**config.mk**
```make
export PLATFORM = asap7
export DESIGN_NAME = cache_mem_arbiter
export DESIGN_NICKNAME = d
export VERILOG_FILES = /design/src/rtl/cache_mem_arbiter_pkg.sv /design/src/rtl/cache_mem_arbiter.sv
export SDC_FILE = /design/constraint.sdc
export NUM_CORES = 1
export LEC_CHECK = 0
export ABC_AREA = 1
export BUFFER_PORTS_ARGS = -buffer_cell BUFx3_ASAP7_75t_R
export CORE_AREA = 2.5 2.5 45.5 45.7
export CORNER = TC
export CTS_BUF_LIST = BUFx4_ASAP7_75t_R BUFx8_ASAP7_75t_R
export DETAILED_ROUTE_END_ITERATION = 10
export DIE_AREA = 0 0 48 48.2
export RECOVER_POWER = 100
export SLEW_MARGIN = 10
export SYNTH_ARGS = -nofsm -noshare
export SYNTH_HDL_FRONTEND = slang
export SYNTH_SLANG_ARGS = --single-unit
```
**constraint.sdc**
```tcl
# times in ps, capacitances in fF
create_clock -name clk -period 390 [get_ports clk]
set_clock_uncertainty 20 [all_clocks]
set_input_delay 19.5 -clock clk [delete_from_list [all_inputs] [get_ports clk]]
set_output_delay 19.5 -clock clk [all_outputs]
set_load 10 [all_outputs]
```
**src/rtl/cache_mem_arbiter_pkg.sv**
```systemverilog
// Shared types for the I/D cache to memory arbiter: FSM states, grant
// history encoding and the registered memory request.
package cache_types;

   localparam int unsigned LINE_W = 256;

   typedef enum logic [1:0] {
      IDLE,
      I_BUSY,
      D_BUSY,
      DRAIN
   } arb_state_t;

   typedef enum logic {
      GNT_I,
      GNT_D
   } grant_t;

   typedef struct packed {
      logic [31:0]       addr;
      logic              write;
      logic [LINE_W-1:0] wdata;
   } arb_req_t;

endpackage

```
**src/rtl/cache_mem_arbiter.sv**
```systemverilog
// Arbitrates I-cache fills and D-cache fills/writebacks onto a single memory
// port with one outstanding transaction; I-side can be cancelled by flush.
module cache_mem_arbiter #(
   parameter int unsigned LINE_W = cache_types::LINE_W
) (
   input  logic              clk,
   input  logic              rst_n,
   input  logic [31:0]       i_addr,
   input  logic              i_read,
   output logic [LINE_W-1:0] i_rdata,
   output logic              i_resp,
   input  logic [31:0]       d_addr,
   input  logic              d_read,
   input  logic              d_write,
   input  logic [LINE_W-1:0] d_wdata,
   output logic [LINE_W-1:0] d_rdata,
   output logic              d_resp,
   input  logic              flush,
   output logic [31:0]       mem_addr,
   output logic              mem_read,
   output logic              mem_write,
   output logic [LINE_W-1:0] mem_wdata,
   input  logic [LINE_W-1:0] mem_rdata,
   input  logic              mem_resp
);
   import cache_types::*;

   arb_state_t r_state;
   arb_state_t w_next_state;
   grant_t     r_last_grant;
   grant_t     w_next_grant;
   arb_req_t   r_req;
   arb_req_t   w_next_req;
   logic       w_i_pend;
   logic       w_d_pend;
   logic       w_grant_d;
   logic       w_busy;

   always_ff @(posedge clk or negedge rst_n) begin
      if (!rst_n) begin
         r_state      <= IDLE;
         r_last_grant <= GNT_I;
         r_req        <= '0;
      end else begin
         r_state      <= w_next_state;
         r_last_grant <= w_next_grant;
         r_req        <= w_next_req;
      end
   end

   // A flush in IDLE masks the I request for that cycle only.
   assign w_i_pend  = i_read & ~flush;
   assign w_d_pend  = d_read | d_write;
   assign w_grant_d = w_d_pend & (~w_i_pend | (r_last_grant == GNT_I));

   always_comb begin
      w_next_state = r_state;
      w_next_grant = r_last_grant;
      w_next_req   = r_req;
      i_resp       = 1'b0;
      d_resp       = 1'b0;
      i_rdata      = '0;
      d_rdata      = '0;
      case (r_state)
         IDLE: begin
            if (w_grant_d) begin
               w_next_req.addr  = d_addr;
               w_next_req.write = d_write;
               w_next_req.wdata = d_wdata;
               w_next_state     = D_BUSY;
            end else if (w_i_pend) begin
               w_next_req.addr  = i_addr;
               w_next_req.write = 1'b0;
               w_next_req.wdata = '0;
               w_next_state     = I_BUSY;
            end
         end
         I_BUSY: begin
            if (mem_resp) begin
               i_resp       = ~flush;
               i_rdata      = flush ? '0 : mem_rdata;
               w_next_grant = GNT_I;
               w_next_state = IDLE;
            end else if (flush) begin
               w_next_state = DRAIN;
            end
         end
         D_BUSY: begin
            if (mem_resp) begin
               d_resp       = 1'b1;
               d_rdata      = mem_rdata;
               w_next_grant = GNT_D;
               w_next_state = IDLE;
            end
         end
         DRAIN: begin
            // Cancelled fill still owns the memory port until it completes.
            if (mem_resp) begin
               w_next_grant = GNT_I;
               w_next_state = IDLE;
            end
         end
         default: w_next_state = IDLE;
      endcase
   end

   assign w_busy    = (r_state != IDLE);
   assign mem_read  = w_busy & ~r_req.write;
   assign mem_write = w_busy & r_req.write;
   assign mem_addr  = r_req.addr;
   assign mem_wdata = r_req.wdata;

endmodule

```
==> reports/metrics.csv, run 1 <==
stage,metric,value,unit
detailed_routing,post-DR vias/cell,6.20,
yosys,share of the yosys chip area belonging to registers,41.2,%
setup_path,Worst Path Arrival,372,ps
floorplanning,Starting Density,14.6,%
timing,post-route setup slack,-21.6,ps
clocking,count of clock tree sinks,292,
floorplanning,# rows,159,
setup_path,Most common cell on crit path,BUFx3,
cells_and_area,share of cells above drive strength 1,70.3,%
yosys,mean post-synth cell area,0.123,um^2
cells_and_area,ANT cells,0,
yosys,Ys Warns,1,
cells_and_area,most frequent cells in the layout,"BUFx2, BUFx3, INVx1",
pwr,Int Power,4.27,mW
pwr,Flop pwr share,20.1,%
clocking,H-tree levels,2,
setup_path,CP required,351,ps
floorplanning,boundary pin count,1387,
job,maxcap violations,0,
grt,vias in the first global route,27000,
timing,max frequency,2430,MHz
yosys,synthesized cell area,269,um^2
place,Placed Instance Area,386,um^2
place,IO Port Bufs,1386,
clocking,Clock Tree Root,BUFx8,
floorplanning,Vert. Die Dim,48.2,um
detailed_routing,wire per inst,4.28,um
timing,Max-slew headroom,6.66,%
timing,post-route minimum period,412,ps
setup_path,startpoint types,flop,
place,Final GP Congestion,0.711,
setup_path,crit-path cells,INVx2 -> BUFx3 -> AND3x4 -> BUFx16f -> BUFx12f -> AND2x2 -> BUFx3,
grt,largest net degree at the start of global routing,77,
grt,total gr overflow,0,
floorplanning,Die W,48,um
cells_and_area,FF+latch area,111,um^2
run_status,run status,"complete, but fails checks",
setup_path,CP Capture Type,output pin,
cells_and_area,Layout Cells excl Fill,5574,
floorplanning,Total Die Area,0.00231,mm^2
run_status,failing checks,"negative hold slack, negative setup slack",
grt,GRT Util Overall,10.9,%
yosys,count of cell types in the netlist,21,
pwr,P per Cell Area,16100,mW/mm^2
timing,worst slew pin tran,299,ps
timing,"Slew Viols, Final",0,
timing,TNS Setup,-1120,ps
clocking,CTS tree,done,
detailed_routing,vias after detailed routing,34500,
clocking,clock latency on the worst-skew pair,87,ps
yosys,post-synthesis async set-or-reset flop share,100,%
pwr,net switching fraction of the power,52.4,%
detailed_routing,Remaining DRCs,0,
timing,final setup fails,124,
cells_and_area,"commonest non-fill, non-tap cell in the layout",BUFx2,
place,DP Worst Slack,32.9,ps
setup_path,R2R cell count,8,
yosys,Gate Count Post-Synth,2183,
setup_path,max incr delay on CP,66,ps
min_path,Hold Path Class,in2reg,
pwr,"Power, Total",8.97,mW
setup_path,"Slowest-stage cell, CP",DFFASRHQNx1,
cells_and_area,multi-input logic area,107,um^2
yosys,ys flop type,DFFASRHQNx1,
timing,Min Hold Slack,-0.0925,ps
floorplanning,Core Area,0.00184,mm^2
clocking,"Reg clk slew, reported paths",15,ps
pwr,peak supply drop,0.00954,V
timing,"Period Utilization, post-route",106,%
place,dpl hpwl,19200,um
cells_and_area,fillers,7531,
detailed_routing,drt total wl,23800,um
cells_and_area,fin area,558,um^2
setup_path,crit-path max FO,29,
cells_and_area,layout net count,5732,
setup_path,Crit Path Category,reg2out,
detailed_routing,1st-pass router iterations,6,
timing,Final Hold Vio Count,1,
pwr,NetSw,4.70,mW
yosys,#FFs+latches synth,292,
grt,first-pass GRT wire length,27200,um
detailed_routing,DRC violation total after the first TritonRoute iteration,658,
clocking,CTS Buf Count,40,
pwr,Lkg Pwr,620,nW
pwr,Clock Power Share,9.4,%
min_path,Worst Hold Depth,7,
pwr,combinational power share,70.5,%
place,placed cells,3902,
clocking,Longest Clk Path Bufs,3,
detailed_routing,remaining antenna violation count,0,
timing,RSZ-0062 raised after global routing,true,
cells_and_area,area grow syn2layout,108,%
-- stage by stage --
| step | hold WS, ps | util, % |
|---|---|---|
| detailed placement | 16.1 | 20.9 |
| finish | -0.0925 | 30.3 |
| global placement | 16.7 | 20.9 |
| CTS | -77.5 | 24.9 |
| floorplan | -21.7 | - |
| global route | 0.0446 | 30.3 |
-- per-layer routing --
metal | vias to the layer above | part of all wire, % | wire length, um | GRT usage, %
M1 | 11800 | - | - | -
M2 | 17900 | 27 | 6520 | 17.3
M3 | 3773 | 39 | 9270 | 17.1
M4 | 965 | 25 | 6050 | 15.2
M5 | 24 | 7.8 | 1870 | 5.42
M6 | 4 | 0.52 | 125 | 0.220
M7 | - | 0 | 0 | 0
-- synth_stat cells, types with 2 or more instances --
| cell | number | area share (%) |
|---|---|---|
| INVx1 | 551 | 9.0 |
| AND2x2 | 515 | 17 |
| BUFx2 | 362 | 9.8 |
| DFFASRHQNx1 | 292 | 41 |
| OAI22x1 | 256 | 14 |
| OAI21x1 | 69 | 3.0 |
| NOR2x1 | 35 | 1.1 |
| NAND2x1 | 34 | 1.1 |
| BUFx12f | 26 | 2.5 |
| BUFx3 | 24 | 0.78 |
| AOI21x1 | 4 | 0.17 |
| AND3x1 | 2 | 0.065 |
| AO21x1 | 2 | 0.065 |
| INVx2 | 2 | 0.043 |
| NAND2x2 | 2 | 0.11 |
| NAND3x1 | 2 | 0.12 |
-- worst max-delay path, delay by kind of cell, from the launching register on --
family	cells	cell delay (ps)
buffers and inverters	5	127
AND/OR/NAND/NOR	2	58
flip-flops	1	66
-- flip-flops by register name (all words and copies together), names as in the netlist --
name          flops
r_req             1
r_state           2
r_last_grant      1
mem_wdata       256
mem_addr         32
-- path summary, 6_finish.rpt --
check	start	endpoint	slack, ps
setup / recovery	r_state[1]	d_rdata[53]	-22
hold / removal	d_wdata[246]	mem_wdata[246]	-0.09
setup reg to reg	r_state[1]	mem_wdata[241]	10
hold reg to reg	mem_wdata[185]	mem_wdata[185]	54
max in group asynchronous	rst_n	mem_addr[29]	49
min in group asynchronous	rst_n	mem_wdata[21]	30
-- kinds of logic after synthesis --
family / Yosys count / share of synthesized area [%]
buffers and inverters: 966 / 22.2
other: 1 / 0.0163
AND/OR/NAND/NOR: 592 / 19.4
flip-flops: 292 / 41.2
AO/OA/AOI/OAI: 332 / 17.2
-- what timing repair did --
item | CTS | global route
gates cloned | 2 | 30
endpoints found under the setup margin | 489 | 497
pin swaps | 6 | 99
setup buffers | 6 | 17
endpoints found under the hold margin | 584 | 292
hold buffers | 797 | 751
-- power groups by stage --
stage	combinational [mW]	sequential, mW	clock (mW)
final	6.33	1.80	0.846
after global routing	6.53	1.82	0.890
after CTS	5.67	1.78	0.856
after detailed placement	5.18	1.80	0
after global placement	5.17	1.79	0
after floorplan	4.20	1.75	0
-- layout make-up --
type                       instances  area share [%]
timing repair inverter             2          0.0314
tie                              292            2.29
inverter                         553            4.36
sequential                       292            19.8
clock inverter                     8           0.118
multi-input combinational        924            19.3
timing repair buffer            3044            50.2
tap                              398            2.08
clock buffer                      61            1.76
Power figures use the tool's default switching activity.
==> run 2, diff against run 1 <==
Settings changed: SKIP_LAST_GASP set to 1.
Clock period 390 ps to 497 ps, I/O delays scaled along.
==> run 2 against run 1 <==
  * The flow finishes with violations (max-slew violations)
  * First-iteration DRC count shrank 25%
  * Cell count shrank 1.7%
  * Sequential power shrank 22%
  * Utilization shrank 3.5 points
  * Clock power shrank 27%
  * Sequential cell count is the same
  * Hold slack gained 2.2 ps
  * Die area is the same
  * Combinational power shrank 29%
  * Routed wire length shrank 4.1%
  * Global-route usage shrank 0.075 points
  * Via count shrank 4.3%
  * Critical endpoint is now d_rdata[189]
==> reports/metrics.csv, run 2 (same netlist as run 1, synthesis figures left out) <==
stage,metric,value,unit,change
setup_path,startpoint types,flop,,unchanged
setup_path,Crit Path Category,reg2out,,unchanged
setup_path,family with the most delay on the worst path,buffers and inverters,,unchanged
timing,Min Hold Slack,2.15,ps,was -0.0925 ps
detailed_routing,post-DR vias/cell,6.04,,was 6.20
place,dpl hpwl,19100,um,was 19200 um
grt,global route hottest layer,M2,,unchanged
timing,final setup fails,0,,was 124
detailed_routing,remaining antenna violation count,0,,unchanged
pwr,peak supply drop,0.00722,V,was 0.00954 V
clocking,Clock Tree Root,BUFx8,,unchanged
cells_and_area,share of cells above drive strength 1,69.7,%,was 70.3%
timing,post-route minimum period,473,ps,
detailed_routing,DR WL M3,8990,um,was 9270 um
pwr,Lkg Pwr,437,nW,was 620 nW
job,maxcap violations,0,,unchanged
setup_path,Worst Path Buf+Inv,3,,was 5
cells_and_area,"commonest non-fill, non-tap cell in the layout",BUFx2,,unchanged
detailed_routing,vias after detailed routing,33100,,was 34.5k
floorplanning,Core Area,0.00184,mm^2,unchanged
timing,RSZ-0062 raised after global routing,false,,was true
place,IO Port Bufs,1386,,unchanged
setup_path,crit-path max FO,65,,was 29
floorplanning,Vert. Die Dim,48.2,um,unchanged
timing,post-route setup slack,23.6,ps,was -21.6 ps
floorplanning,Starting Density,14.6,%,unchanged
setup_path,R2R cell count,9,,was 8
cells_and_area,ANT cells,0,,unchanged
floorplanning,# rows,159,,unchanged
grt,GR Util M3,17.1,%,about the same
setup_path,Most common cell on crit path,BUFx3,,unchanged
run_status,failing checks,max-slew violations,,"was negative hold slack, negative setup slack"
setup_path,"Slowest-stage cell, CP",BUFx3,,was DFFASRHQNx1
min_path,Hold Path Class,in2reg,,unchanged
clocking,"Reg clk slew, reported paths",17,ps,was 15 ps
clocking,clock latency on the worst-skew pair,89,ps,was 87 ps
grt,GRT Util Overall,10.8,%,was 10.9%
grt,M4 usage,14.7,%,was 15.2%
clocking,CTS tree,done,,unchanged
setup_path,CP Capture Type,output pin,,unchanged
setup_path,critical path depth in cells,5,,was 7
cells_and_area,layout net count,5639,,was 5732
floorplanning,boundary pin count,1387,,unchanged
timing,Max-slew headroom,-21.9,%,was 6.66%
setup_path,max incr delay on CP,73,ps,was 66 ps
cells_and_area,max reg flops,256,,unchanged
grt,vias in the first global route,26700,,was 27.0k
setup_path,CP required,452,ps,was 351 ps
setup_path,Worst Path Arrival,429,ps,was 372 ps
timing,TNS Setup,0,ps,was -1120 ps
detailed_routing,DRC violation total after the first TritonRoute iteration,495,,was 658
timing,"Slew Viols, Final",79,,was 0
detailed_routing,M2 Wirelength,6460,um,was 6520 um
min_path,Worst Hold Depth,7,,unchanged
place,Final GP Congestion,0.704,,was 0.711
cells_and_area,area grow syn2layout,83.6,%,was 108%
detailed_routing,wire per inst,4.17,um,was 4.28 um
grt,first-pass GRT wire length,27100,um,was 27200 um
clocking,count of clock tree sinks,292,,unchanged
cells_and_area,most frequent cells in the layout,"BUFx2, BUFx3, INVx1",,unchanged
clocking,CTS Buf Count,40,,unchanged
place,DP Worst Slack,114,ps,was 32.9 ps
timing,"Period Utilization, post-route",95.3,%,
clocking,H-tree levels,2,,unchanged
timing,Final Hold Vio Count,0,,was 1
clocking,Longest Clk Path Bufs,3,,unchanged
pwr,P per Cell Area,13200,mW/mm^2,was 16100 mW/mm^2
detailed_routing,routed wl M4,5710,um,was 6050 um
grt,GRT M2 Usage,17.6,%,was 17.3%
setup_path,crit-path cells,INVx1 -> AND3x2 -> BUFx3 -> AND2x2 -> BUFx3,,was INVx2 -> BUFx3 -> AND3x4 -> BUFx16f -> BUFx12f -> AND2x2 -> BUFx3
floorplanning,Total Die Area,0.00231,mm^2,unchanged
grt,largest net degree at the start of global routing,79,,was 77
timing,worst slew pin tran,390,ps,was 299 ps
run_status,run status,"complete, but fails checks",,unchanged
floorplanning,Die W,48,um,unchanged
grt,total gr overflow,0,,unchanged
timing,max frequency,2110,MHz,
detailed_routing,Remaining DRCs,0,,unchanged
detailed_routing,1st-pass router iterations,4,,was 6
detailed_routing,drt total wl,22900,um,was 23800 um
-- run 2: through the flow --
step	utilization (%)	std cells	power (mW)	area, um^2
after floorplan	-	2474	4.67	281
after global placement	20.8	3888	5.42	384
after detailed placement	20.8	3888	5.43	384
after CTS	24.5	4748	6.40	451
after global routing	26.8	5478	6.75	493
final	26.8	5478	6.53	493
-- run 2: tightest hold or removal path, cell delays in order --
cell	delay, ps
BUFx2	17
BUFx3	17
BUFx2	17
INVx1	7
BUFx2	16
OAI22x1	7
BUFx2	17
-- run 2: path summary, 6_finish.rpt --
check,start,end,slack (ps)
min,d_wdata[81],mem_wdata[81],2
min reg2reg,mem_wdata[179],mem_wdata[179],54
max reg2reg,r_state[0],mem_addr[13],25
max,r_state[1],d_rdata[189],24
min in group asynchronous,rst_n,mem_wdata[142],35
max in group asynchronous,rst_n,mem_wdata[222],108
-- run 2: metal layers --
layer	part of all wire, %	up-vias
M2	28	17100
M1	-	11700
M7	0.096	-
M4	25	915
M6	0.39	4
M3	39	3390
M5	6.9	24
-- run 2: what timing repair did --
| action | in CTS | in global routing |
|---|---|---|
| hold endpoints to repair | 521 | 290 |
| setup endpoints to repair | 0 | 80 |
| setup buffers | 0 | 0 |
| hold buffers | 794 | 729 |
-- run 2: cell type report --
class,count,area [um^2]
tie,292,12.8
tap,398,11.6
multi-input combinational,924,98.1
clock inverter,14,1.21
fill,8253,1350
inverter,553,24.2
clock buffer,52,8.37
timing repair buffer,2953,226
sequential,292,111
-- run 2: power by group --
| group | internal [mW] | switching, mW |
|---|---|---|
| Combinational | 1.46 | 3.05 |
| Clock | 0.330 | 0.287 |
| Sequential | 1.16 | 0.248 |
| Total | 2.95 | 3.58 |
